File: src/rtl/seq_encoder.sv
// -----------------------------------------------------------------------------
// seq_encoder
//   Serialising priority encoder, the encoder counterpart of the lab 3-to-8
//   decoder. A multi-hot vector is taken over a valid/ready handshake. The
//   block then emits the index of every set bit, lowest index first, with one
//   index per output handshake. The final index of each vector carries
//   out_last_o. An all-zero vector produces a single beat with out_none_o set.
//
// Ports
//   clk          in   1  single clock, rising edge
//   rst_n        in   1  asynchronous reset, active-low
//   in_valid_i   in   1  in_vec_i is valid
//   in_ready_o   out  1  block can accept a vector (IDLE)
//   in_vec_i     in   N  multi-hot request vector
//   out_valid_o  out  1  out_idx_o / out_last_o / out_none_o are valid
//   out_ready_i  in   1  consumer accepts the current output
//   out_idx_o    out  W  index of the lowest still-pending set bit
//   out_last_o   out  1  out_idx_o is the last set bit of this vector
//   out_none_o   out  1  the captured vector was all zeros
//   busy_o       out  1  a vector is held (state != IDLE)
// -----------------------------------------------------------------------------
module seq_encoder #(
  parameter int N = 8,
  parameter int W = 3
) (
  input  logic         clk,
  input  logic         rst_n,
  input  logic         in_valid_i,
  output logic         in_ready_o,
  input  logic [N-1:0] in_vec_i,
  output logic         out_valid_o,
  input  logic         out_ready_i,
  output logic [W-1:0] out_idx_o,
  output logic         out_last_o,
  output logic         out_none_o,
  output logic         busy_o
);

  typedef enum logic {
    IDLE,
    EMIT
  } state_t;

  state_t         state_q, state_d;
  logic [N-1:0]   pend_q, pend_d;
  logic           none_q, none_d;

  logic [W-1:0]   lowIdx;
  logic [N-1:0]   pendLowCleared;
  logic           atMostOne;

  // Priority encode of the pending bits. Scanning from the top down lets the
  // lowest set bit win, and an empty vector falls through to index 0.
  always_comb begin
    lowIdx = '0;
    for (int i = N - 1; i >= 0; i--) begin
      if (pend_q[i]) begin
        lowIdx = W'(i);
      end
    end
  end

  // Clearing the lowest set bit with x & (x-1). If the result is zero, then at
  // most one bit was pending, so the current beat is the last one. This also
  // covers the all-zero vector.
  assign pendLowCleared = pend_q & (pend_q - N'(1));
  assign atMostOne      = (pendLowCleared == '0);

  // Next-state and output decode. Outputs depend only on the registered state
  // and pending bits, so there is no combinational path from in_* to out_*.
  // In IDLE, every output except in_ready_o stays at its zero default.
  always_comb begin
    state_d     = state_q;
    pend_d      = pend_q;
    none_d      = none_q;
    in_ready_o  = 1'b0;
    out_valid_o = 1'b0;
    out_idx_o   = '0;
    out_last_o  = 1'b0;
    out_none_o  = 1'b0;
    busy_o      = 1'b0;

    case (state_q)
      IDLE: begin
        in_ready_o = 1'b1;
        if (in_valid_i) begin
          pend_d  = in_vec_i;
          none_d  = (in_vec_i == '0);
          state_d = EMIT;
        end
      end

      EMIT: begin
        out_valid_o = 1'b1;
        busy_o      = 1'b1;
        out_idx_o   = lowIdx;
        out_last_o  = atMostOne;
        out_none_o  = none_q;
        if (out_ready_i) begin
          if (atMostOne) begin
            pend_d  = '0;
            none_d  = 1'b0;
            state_d = IDLE;
          end else begin
            pend_d  = pendLowCleared;
          end
        end
      end

      default: begin
        state_d = IDLE;
      end
    endcase
  end

  // State registers. An asynchronous reset drops any vector that is in flight,
  // and nothing more is emitted for it.
  always_ff @(posedge clk or negedge rst_n) begin
    if (!rst_n) begin
      state_q <= IDLE;
      pend_q  <= '0;
      none_q  <= 1'b0;
    end else begin
      state_q <= state_d;
      pend_q  <= pend_d;
      none_q  <= none_d;
    end
  end

endmodule

File: config.mk
export PLATFORM = asap7
export DESIGN_NAME = seq_encoder
export DESIGN_NICKNAME = d
export VERILOG_FILES = /design/src/rtl/seq_encoder.sv
export SDC_FILE = /design/constraint.sdc
export NUM_CORES = 1
export LEC_CHECK = 0
export BUFFER_PORTS_ARGS = -buffer_cell BUFx2_ASAP7_75t_R
export CAP_MARGIN = 10
export CORE_MARGIN = 1.2
export CORE_UTILIZATION = 50
export CORNER = BC
export DETAILED_ROUTE_END_ITERATION = 6
export PLACE_DENSITY_LB_ADDON = 0.15
export SYNTH_ARGS = -nofsm -noshare
export SYNTH_HDL_FRONTEND = slang
export SYNTH_SLANG_ARGS = --single-unit
export TNS_END_PERCENT = 10
File: constraint.sdc
# times in ps, capacitances in fF
create_clock -name clk -period 220 [get_ports clk]
set_input_delay 44 -clock clk [delete_from_list [all_inputs] [get_ports clk]]
set_output_delay 44 -clock clk [all_outputs]
set_load 2 [all_outputs]
==> metrics.cfg, run 1 <==
[detailed_routing]
drt_wl_total_um=235
via_count=965
m4_length_um=25
dr_wl_m3_um=111
m2Wirelength_um=90
drc_errors=0
wl_per_cell_um=1.536
drtIter0Drc=33
vias_per_cell=6.307
final_antenna_net_count=0
drt_first_pass_iters=2

[run]
drv_cap=0

[layout]
final_common_cell=BUFx2
antenna_cells=0
fin_nets=135
synthToLayoutAreaGrowth_pct=34.25
mostFrequentLayoutCells=BUFx2, BUFx3, AO21x1, DFFASRHQNx1, TIEHIx1
drive_above_1_share=0.4215

[floorplanning]
rows=16
die_y_um=6.994
ios=20
die_area_um2=48.92
start_util=0.5387
core_region_area_um2=19.60
die_x_um=6.994

[setup_path]
cp_cell_sequence=AND5x1 > OA211x2 > OR3x4 > AND3x1 > BUFx3
r2r_slack_ps=30
crit_fanout=4
required_ps=176
critPathSlowestCell=DFFASRHQNx1
cp-start-kind=flop
end_kind=primary output
max_stage_delay_ps=49
critPathArrivalTime_ps=185
worstSetupPathType=reg -> out

[clock_network]
cts_root_buffer=BUFx2
cts_tree=built
path_clk_slew_ps=13
h-tree-depth=1
insertion_delay_ps=28
clock_path_buffers=2
cts.sinks=10
cts_hold_buf=0
cts_buffers=3

[worst_hold_path]
hp-class=in -> async

[power]
pwr-share-comb=0.734
p_per_area_nw_per_um2=44800
p_leak_uw=0.007545
seqPwrFrac=0.203
p_sw_frac=0.4131
internal_power_uw=372.6
switchingPower_uw=262.2
clkPwrFrac=0.063
vdd_ir_drop_max_uv=14990

[sta]
tightestPinTransition_ps=62.68
relSlewSlack=0.8041
fmax_mhz=4361
fin_crit_ps=229.3
finClkSkew_ps=1.448
finalSetupViolCount=1
slew_viol_final=0
grt_setup_unrepaired=true
final_hold_viol_count=0
finalWorstSetupSlack_ps=-9.299
whs_ps=13.92
finalCritPeriodShare=1.042

[status]
violations=setup timing
status=finished, violations left

[yosys]
yosysTopAreaCellShare=0.3591
synth_area_leader_cell=DFFASRHQNx1
avgSynthCellArea_um2=0.1303
ys_types=25
synth_seq_cells=10
yosys-top-cells-area=DFFASRHQNx1, AO21x1, OAI21x1
ys_seq_area_frac=0.3591
yosys_warnings=1
netlist_instances=81
synth_area_um2=10.56

[global_route]
overflow=0
grt_pass1_wl_um=405
grt_start_max_net_pins=12
grt_pass1_vias=875
grt.total_usage=0.06352

[place]
hpwl_um=186.1
port-buffer-count=19
pre_cts_ws_ps=12.12
gp_congestion=0.4947

==> sequential cells by signal, summed over array words and instances, names as in the netlist <==
register and cells:
none_q 1, pend_q 8, state_q 1
==> per-layer routing <==
metal | up-vias | share of wire | GRT usage
M6 | 0 | 0 | 0
M5 | 0 | 0.030 | 0.02157
M7 | - | 0 | 0
M2 | 511 | 0.38 | 0.1484
M3 | 74 | 0.47 | 0.1183
M4 | 13 | 0.11 | 0.02187
M1 | 367 | - | -
==> synth_stat cells <==
library cell  count
NOR2x1            1
OR4x1             2
BUFx6f            3
AND5x1            1
AND3x1            3
OR5x1             1
AO22x1            1
INVx1             9
AND4x1            1
AO21x1           13
AO32x1            3
OAI21x1           5
AOI21x1           3
AND2x2            3
OR3x4             1
BUFx2             2
OA21x2            2
TIEHIx1           1
MAJx2             1
OA211x2           4
NAND2x1           6
AO221x1           1
AND4x2            3
OR3x1             1
DFFASRHQNx1      10
==> power by group through the flow <==
stage	Sequential (uW)	Combinational, uW	Clock (uW)
detailed placement	131	442	0
global route	131	487	42.4
finish	129	466	40.0
global placement	130	440	0
floorplan	134	343	0
CTS	127	461	40.5
==> per-stage QoR <==
| stage | area [um^2] | total power [uW] | utilization | instances | TNS [ps] |
|---|---|---|---|---|---|
| global placement | 13.56 | 570.6 | 0.6920 | 146 | 0 |
| finish | 14.17 | 634.8 | 0.7232 | 153 | -9.299 |
| floorplan | 10.95 | 476.2 | - | 90 | 0 |
| global route | 14.17 | 660.6 | 0.7232 | 153 | -14.16 |
| detailed placement | 13.56 | 573.0 | 0.6920 | 146 | 0 |
| CTS | 14.07 | 628.3 | 0.7180 | 152 | -9.055 |
==> path summary, 6_finish.rpt <==
check,start,cells after the start,endpoint
min reg2reg,none_q$_DFFE_PN0P_,1,none_q$_DFFE_PN0P_
max,pend_q[0]$_DFFE_PN0P_,5,out_last_o
min in group clk,in_vec_i[6],2,pend_q[6]$_DFFE_PN0P_
min,rst_n,1,pend_q[3]$_DFFE_PN0P_
max reg2reg,state_q$_DFF_PN0_,4,none_q$_DFFE_PN0P_
max in group asynchronous,rst_n,1,state_q$_DFF_PN0_
==> what timing repair did <==
item / in CTS / in global routing
setup endpoints to repair: 2 / 2
resized for setup: 2 / 1
pin swaps: 0 / 0
setup buffers: 3 / 1
==> logic make-up (layout without fill, tap and decap cells) <==
kind of cell,after synthesis,in the layout,synth area share
AO/OA/AOI/OAI,32,32,0.3191
AND/OR/NAND/NOR,23,23,0.2127
adder cells (fa/ha/maj),1,1,0.01243
flip-flops,10,10,0.3591
other,1,10,0.004144
buffers and inverters,14,45,0.09254
==> layout make-up <==
| cell class | instances | area, um^2 |
|---|---|---|
| Tap cell | 32 | 0.9331 |
| Clock buffer | 3 | 0.2187 |
| Sequential cell | 10 | 3.791 |
| Multi-Input combinational cell | 56 | 5.745 |
| Inverter | 9 | 0.4228 |
| Timing Repair Buffer | 33 | 2.624 |
| Tie cell | 10 | 0.4374 |
| Fill cell | 108 | 5.424 |
==> worst max-delay path: cells and delay by family (launching register included) <==
family | cells | cell delay [ps]
AOI/OAI and AO/OA | 1 | 27
and+or+nand+nor | 3 | 67
buffers and inverters | 1 | 13
DFF | 1 | 49
Power figures use the tool's default switching activity.
==> run 2, diff against run 1 <==
--- a/config.mk
+++ b/config.mk
@@ -12,6 +12,7 @@
 export CORNER = BC
 export DETAILED_ROUTE_END_ITERATION = 6
 export PLACE_DENSITY_LB_ADDON = 0.15
+export SETUP_SLACK_MARGIN = 5.0
 export SYNTH_ARGS = -nofsm -noshare
 export SYNTH_HDL_FRONTEND = slang
 export SYNTH_SLANG_ARGS = --single-unit
==> metrics.cfg, run 2 (synthesis results as in run 1) <==
[power]
p_per_area_nw_per_um2=44970  ; was 44800 nW/um^2
vdd_ir_drop_max_uv=15010  ; was 14990 uV
p_leak_uw=0.007605  ; was 0.007545 uW

[clock_network]
cts_buffers=3  ; unchanged
cts_hold_buf=0  ; unchanged
insertion_delay_ps=28  ; about the same
cts_root_buffer=BUFx2  ; unchanged
path_clk_slew_ps=13  ; about the same
cts.sinks=10  ; unchanged
clock_path_buffers=2  ; unchanged
h-tree-depth=1  ; unchanged
cts_tree=built  ; unchanged

[layout]
fin_area_um2=14.22  ; was 14.17 um^2
drive_above_1_share=0.4298  ; was 0.4215
mostFrequentLayoutCells=BUFx2, BUFx3, AO21x1, DFFASRHQNx1, TIEHIx1  ; unchanged
largest_register_ffs=8  ; unchanged
nFillCells=105  ; was 108
fin_nets=135  ; unchanged
final_common_cell=BUFx2  ; unchanged
antenna_cells=0  ; unchanged
finalCoreUtilization=0.7254  ; was 0.7232
synthToLayoutAreaGrowth_pct=34.67  ; was 34.25%
top_regs=pend_q: 8 flops, none_q: 1 flops, state_q: 1 flops  ; unchanged
regMostFlops=pend_q  ; unchanged

[sta]
fin_crit_ps=229.6  ; was 229.3 ps
finalWorstSetupSlack_ps=-9.644  ; was -9.299 ps
grt_setup_unrepaired=true  ; unchanged
tightestPinTransition_ps=62.00  ; was 62.68 ps
finalSetupViolCount=1  ; unchanged
fmax_mhz=4355  ; was 4361 MHz
final_hold_viol_count=0  ; unchanged
finClkSkew_ps=1.406  ; was 1.448 ps
finalCritPeriodShare=1.044  ; was 1.042
slew_viol_final=0  ; unchanged
relSlewSlack=0.8063  ; was 0.8041

[floorplanning]
ios=20  ; unchanged
die_x_um=6.994  ; unchanged
rows=16  ; unchanged
core_region_area_um2=19.60  ; unchanged
die_y_um=6.994  ; unchanged
die_area_um2=48.92  ; unchanged
start_util=0.5387  ; unchanged

[place]
port-buffer-count=19  ; unchanged
gp_congestion=0.4947  ; unchanged
hpwl_um=186.1  ; unchanged
placed_cell_area_um2=13.56  ; unchanged

[detailed_routing]
vias_per_cell=6.216  ; was 6.307
drc_errors=0  ; unchanged
drt_first_pass_iters=3  ; was 2
drt_wl_total_um=232  ; was 235 um
final_antenna_net_count=0  ; unchanged
drtIter0Drc=27  ; was 33
via_count=951  ; was 965
wl_per_cell_um=1.516  ; was 1.536 um

[setup_path]
required_ps=176  ; about the same
crit_start=pend_q[3]$_DFFE_PN0P_  ; was pend_q[0]$_DFFE_PN0P_
r2r_slack_ps=31  ; was 30 ps
r2r-end=none_q$_DFFE_PN0P_  ; unchanged
r2r-start=state_q$_DFF_PN0_  ; unchanged
cp-start-kind=flop  ; unchanged
critPathSlowestCell=DFFASRHQNx1  ; unchanged
cp_cell_sequence=AND5x1 > OA211x2 > OR3x4 > AND3x1 > BUFx3  ; unchanged
crit_fanout=3  ; was 4
max_stage_delay_ps=47  ; was 49 ps
critPathArrivalTime_ps=186  ; was 185 ps
worstSetupPathType=reg -> out  ; unchanged
end_kind=primary output  ; unchanged
r2r_cells=4  ; unchanged

[run]
drv_cap=0  ; unchanged

[global_route]
grt_pass1_wl_um=405  ; unchanged
overflow=0  ; unchanged
grt_start_max_net_pins=12  ; unchanged
grt_pass1_vias=875  ; unchanged
grt.total_usage=0.06352  ; unchanged

[status]
status=finished, violations left  ; unchanged
violations=setup timing  ; unchanged

[worst_hold_path]
hp-class=in -> async  ; unchanged

-- run 2: cell count changes in the layout (fill, tap and decap cells not counted) --
cell	before	now
INVx1	8	7
BUFx2	21	19
INVx2	0	1
BUFx3	15	17
-- run 2: what timing repair did --
action	4_1_cts	5_1_grt
endpoints found under the setup margin	4	3
endpoints found under the hold margin	0	0
setup buffers	3	1
pin swaps	0	4
resized for setup	2	4
-- run 2: area by class of cell --
cell class,count,area [um^2],share of cell area
multi-input combinational,56,5.745,0.4041
sequential,10,3.791,0.2667
timing repair buffer,33,2.654,0.1867
tap,32,0.9331,0.06564
inverter,9,0.4374,0.03077
tie,10,0.4374,0.03077
clock buffer,3,0.2187,0.01538
-- run 2: worst max path at each step --
stage,to,depth (start not counted)
after floorplan,out_last_o,4
after global placement,out_last_o,5
after detailed placement,out_last_o,5
after CTS,out_last_o,5
after global routing,out_last_o,5
final,out_last_o,5
-- run 2: worst max-delay path: cells and delay by family, from the launching register on --
| kind | cells | cell delay [ps] |
|---|---|---|
| flip-flops | 1 | 47 |
| AND/OR/NAND/NOR | 3 | 70 |
| buffers and inverters | 1 | 13 |
| AO/OA/AOI/OAI | 1 | 27 |
-- run 2: layer usage --
metal  track usage  wire length, um
M2          0.1484               88
M3          0.1183              111
M4         0.02187               24
M5         0.02157                7
M6               0                0
M7               0                0
-- run 2: where the power goes --
group / switching, uW / internal, uW
clock: 21.8 / 18.4
combinational: 211 / 260
sequential: 29.8 / 98.7
-- run 2: through the flow --
step                      hold slack, ps  worst slack (ps)  std cells  setup TNS, ps  total power [uW]
after floorplan                    27.10             21.87         90              0             476.2
after CTS                          14.30            -9.055        152         -9.055             628.3
after global placement             39.30             13.66        146              0             570.6
after global routing               14.34            -14.16        153         -14.16             665.7
final                              13.84            -9.644        153         -9.644             639.2
after detailed placement           40.25             12.12        146              0             573.0
==> run 3, diff against run 2 <==
--- a/config.mk
+++ b/config.mk
@@ -5,11 +5,13 @@
 export SDC_FILE = /design/constraint.sdc
 export NUM_CORES = 1
 export LEC_CHECK = 0
+export ABC_AREA = 1
 export BUFFER_PORTS_ARGS = -buffer_cell BUFx2_ASAP7_75t_R
 export CAP_MARGIN = 10
 export CORE_MARGIN = 1.2
 export CORE_UTILIZATION = 50
 export CORNER = BC
+export CTS_CLUSTER_SIZE = 16
 export DETAILED_ROUTE_END_ITERATION = 6
 export PLACE_DENSITY_LB_ADDON = 0.15
 export SETUP_SLACK_MARGIN = 5.0
==> metrics.cfg, run 3 <==
[status]
status=finished, violations left  ; unchanged
violations=setup timing  ; unchanged

[layout]
antenna_cells=0  ; unchanged
drive_above_1_share=0.4348  ; was 0.4298
largest_register_ffs=8  ; unchanged
synthToLayoutAreaGrowth_pct=29.82  ; was 34.67%
mostFrequentLayoutCells=BUFx2, AO21x1, BUFx3, INVx1  ; was BUFx2, BUFx3, AO21x1, DFFASRHQNx1, TIEHIx1
top_regs=pend_q: 8 flops, none_q: 1 flops, state_q: 1 flops  ; unchanged
regMostFlops=pend_q  ; unchanged
fin_nets=152  ; was 135
nFillCells=137  ; was 105
final_common_cell=BUFx2  ; unchanged

[floorplanning]
die_area_um2=54.21  ; was 48.92 um^2
ios=20  ; unchanged
core_region_area_um2=22.56  ; was 19.60 um^2
die_x_um=7.363  ; was 6.994 um
die_y_um=7.363  ; was 6.994 um
rows=17  ; was 16
start_util=0.5462  ; was 0.5387

[clock_network]
path_clk_slew_ps=14  ; was 13 ps
insertion_delay_ps=29  ; was 28 ps
cts_root_buffer=BUFx2  ; unchanged
cts_tree=built  ; unchanged
cts_buffers=3  ; unchanged
cts.sinks=10  ; unchanged
clock_path_buffers=2  ; unchanged
h-tree-depth=1  ; unchanged

[sta]
relSlewSlack=0.8662  ; was 0.8063
finalSetupViolCount=1  ; unchanged
fmax_mhz=4388  ; was 4355 MHz
final_hold_viol_count=0  ; unchanged
fin_crit_ps=227.9  ; was 229.6 ps
tightestPinTransition_ps=42.82  ; was 62.00 ps
slew_viol_final=0  ; unchanged
grt_setup_unrepaired=true  ; unchanged
finalWorstSetupSlack_ps=-7.872  ; was -9.644 ps
finClkSkew_ps=1.694  ; was 1.406 ps
finalCritPeriodShare=1.036  ; was 1.044
whs_ps=13.80  ; was 13.84 ps

[yosys]
yosysTopAreaCellShare=0.3077  ; was 0.3591
synth_area_um2=12.32  ; was 10.56 um^2
yosys_warnings=1  ; unchanged
synth_area_leader_cell=DFFASRHQNx1  ; unchanged
avgSynthCellArea_um2=0.1257  ; was 0.1303 um^2
ys_types=26  ; was 25
synth_common_cells=AO21x1, INVx1, DFFASRHQNx1, OAI21x1  ; was AO21x1, DFFASRHQNx1, INVx1, NAND2x1, OAI21x1
ys_seq_area_frac=0.3077  ; was 0.3591
synth_seq_cells=10  ; unchanged
netlist_instances=98  ; was 81
async_flop_share=1.000  ; unchanged
yosys-top-cells-area=DFFASRHQNx1, AO21x1, OAI21x1  ; unchanged
synth_top_flop_cell=DFFASRHQNx1  ; unchanged
yosysMostFrequentCell=AO21x1  ; unchanged

[global_route]
grt_start_max_net_pins=13  ; was 12
overflow=0  ; unchanged
grt_pass1_vias=978  ; was 875
grt_pass1_wl_um=422  ; was 405 um
grt.total_usage=0.06366  ; was 0.06352

[power]
vdd_ir_drop_max_uv=16240  ; was 15010 uV
p_leak_uw=0.008471  ; was 0.007605 uW
p_per_area_nw_per_um2=43620  ; was 44970 nW/um^2
p_total_uw=697.7  ; was 639.2 uW

[setup_path]
worstSetupPathType=reg -> out  ; unchanged
critPathSlowestCell=DFFASRHQNx1  ; unchanged
end_kind=primary output  ; unchanged
cp_cell_sequence=NAND2x2 > BUFx3 > OAI21x1 > NAND2x1 > NOR2x2 > AND3x1 > BUFx3  ; was AND5x1 > OA211x2 > OR3x4 > AND3x1 > BUFx3
crit_fanout=4  ; was 3
max_stage_delay_ps=49  ; was 47 ps
path_common_cell=BUFx3
critPathArrivalTime_ps=184  ; was 186 ps
required_ps=176  ; about the same
cp-start-kind=flop  ; unchanged

[detailed_routing]
final_antenna_net_count=0  ; unchanged
vias_per_cell=5.942  ; was 6.216
drt_wl_total_um=255  ; was 232 um
drtIter0Drc=5  ; was 27
drt_first_pass_iters=2  ; was 3
drc_errors=0  ; unchanged
wl_per_cell_um=1.483  ; was 1.516 um
via_count=1022  ; was 951

[run]
drv_cap=0  ; unchanged

[place]
gp_congestion=0.4947  ; unchanged
hpwl_um=198.1  ; was 186.1 um
port-buffer-count=19  ; unchanged

[worst_hold_path]
hp-class=in -> async  ; unchanged

run 3: cell count changes in the layout (fill, tap and decap cells not counted), moves of 2 or more:
cell	delta
NOR2x2	+3
OA211x2	-2
AOI21x1	+2
INVx1	+4
OAI21x1	+3
NAND2x2	+5
AO32x1	-3
NOR3x1	+2
AND4x2	-3
OR4x1	-2
AO21x1	+5
INVx2	+5
run 3: worst max-delay path: cells and delay by family, from the launching register on:
kind / cells / cell delay, ps
AND/OR/NAND/NOR: 4 / 65
flip-flops: 1 / 49
buffers and inverters: 2 / 31
AO/OA/AOI/OAI: 1 / 9
run 3: where the power goes:
| group | total, uW | internal [uW] | switching (uW) |
|---|---|---|---|
| logic | 520 | 252 | 268 |
| registers | 137 | 97.8 | 39.5 |
| clock network | 40.3 | 18.4 | 21.9 |
run 3: cell families (layout without fill, tap and decap cells):
group,after synthesis,in the layout,share of synthesized area
fa+ha+maj,1,1,0.01065
other cells,1,10,0.003550
buf+inv,22,53,0.1148
compound gates,37,37,0.3077
simple gates,27,27,0.2556
flops,10,10,0.3077
run 3: per-layer routing:
layer,GRT usage,vias up,routed length [um]
M1,-,393,-
M2,0.1299,544,85
M3,0.1317,71,129
M4,0.02011,14,27
M5,0.02725,0,12
M6,0,0,0
M7,0,-,0
run 3: area by class of cell:
| type | count | area (um^2) | share of cell area |
|---|---|---|---|
| inverter | 18 | 0.9185 | 0.05743 |
| timing repair buffer | 32 | 2.566 | 0.1604 |
| clock buffer | 3 | 0.2187 | 0.01367 |
| multi-input combinational | 65 | 7.071 | 0.4421 |
| tie | 10 | 0.4374 | 0.02735 |
| tap | 34 | 0.9914 | 0.06199 |
| sequential | 10 | 3.791 | 0.2370 |
run 3: path summary, 6_finish.rpt:
check,startpoint,slack [ps],cells after the start,end
min in group clk,in_valid_i,29,3,state_q$_DFF_PN0_
min,rst_n,14,1,pend_q[6]$_DFFE_PN0P_
max reg2reg,pend_q[2]$_DFFE_PN0P_,25,9,none_q$_DFFE_PN0P_
max,pend_q[1]$_DFFE_PN0P_,-8,7,out_last_o
min reg2reg,none_q$_DFFE_PN0P_,52,3,none_q$_DFFE_PN0P_
max in group asynchronous,rst_n,195,1,pend_q[3]$_DFFE_PN0P_
run 3: metrics by stage:
stage | setup TNS [ps] | util | instances | setup slack (ps) | instance area [um^2]
after floorplan | 0 | - | 107 | 35.05 | 12.71
after global placement | 0 | 0.6535 | 158 | 17.94 | 14.74
after detailed placement | 0 | 0.6535 | 158 | 15.19 | 14.74
after CTS | -8.715 | 0.6807 | 165 | -8.715 | 15.35
after global routing | -16.98 | 0.7091 | 172 | -13.25 | 15.99
final | -7.872 | 0.7091 | 172 | -7.872 | 15.99
run 3: what timing repair did:
item | CTS | global route
setup buffers | 4 | 7
gates resized for setup | 3 | 2
setup endpoints to repair | 2 | 3
hold buffers | 0 | 0
pin swaps | 4 | 8
cloned | 0 | 0
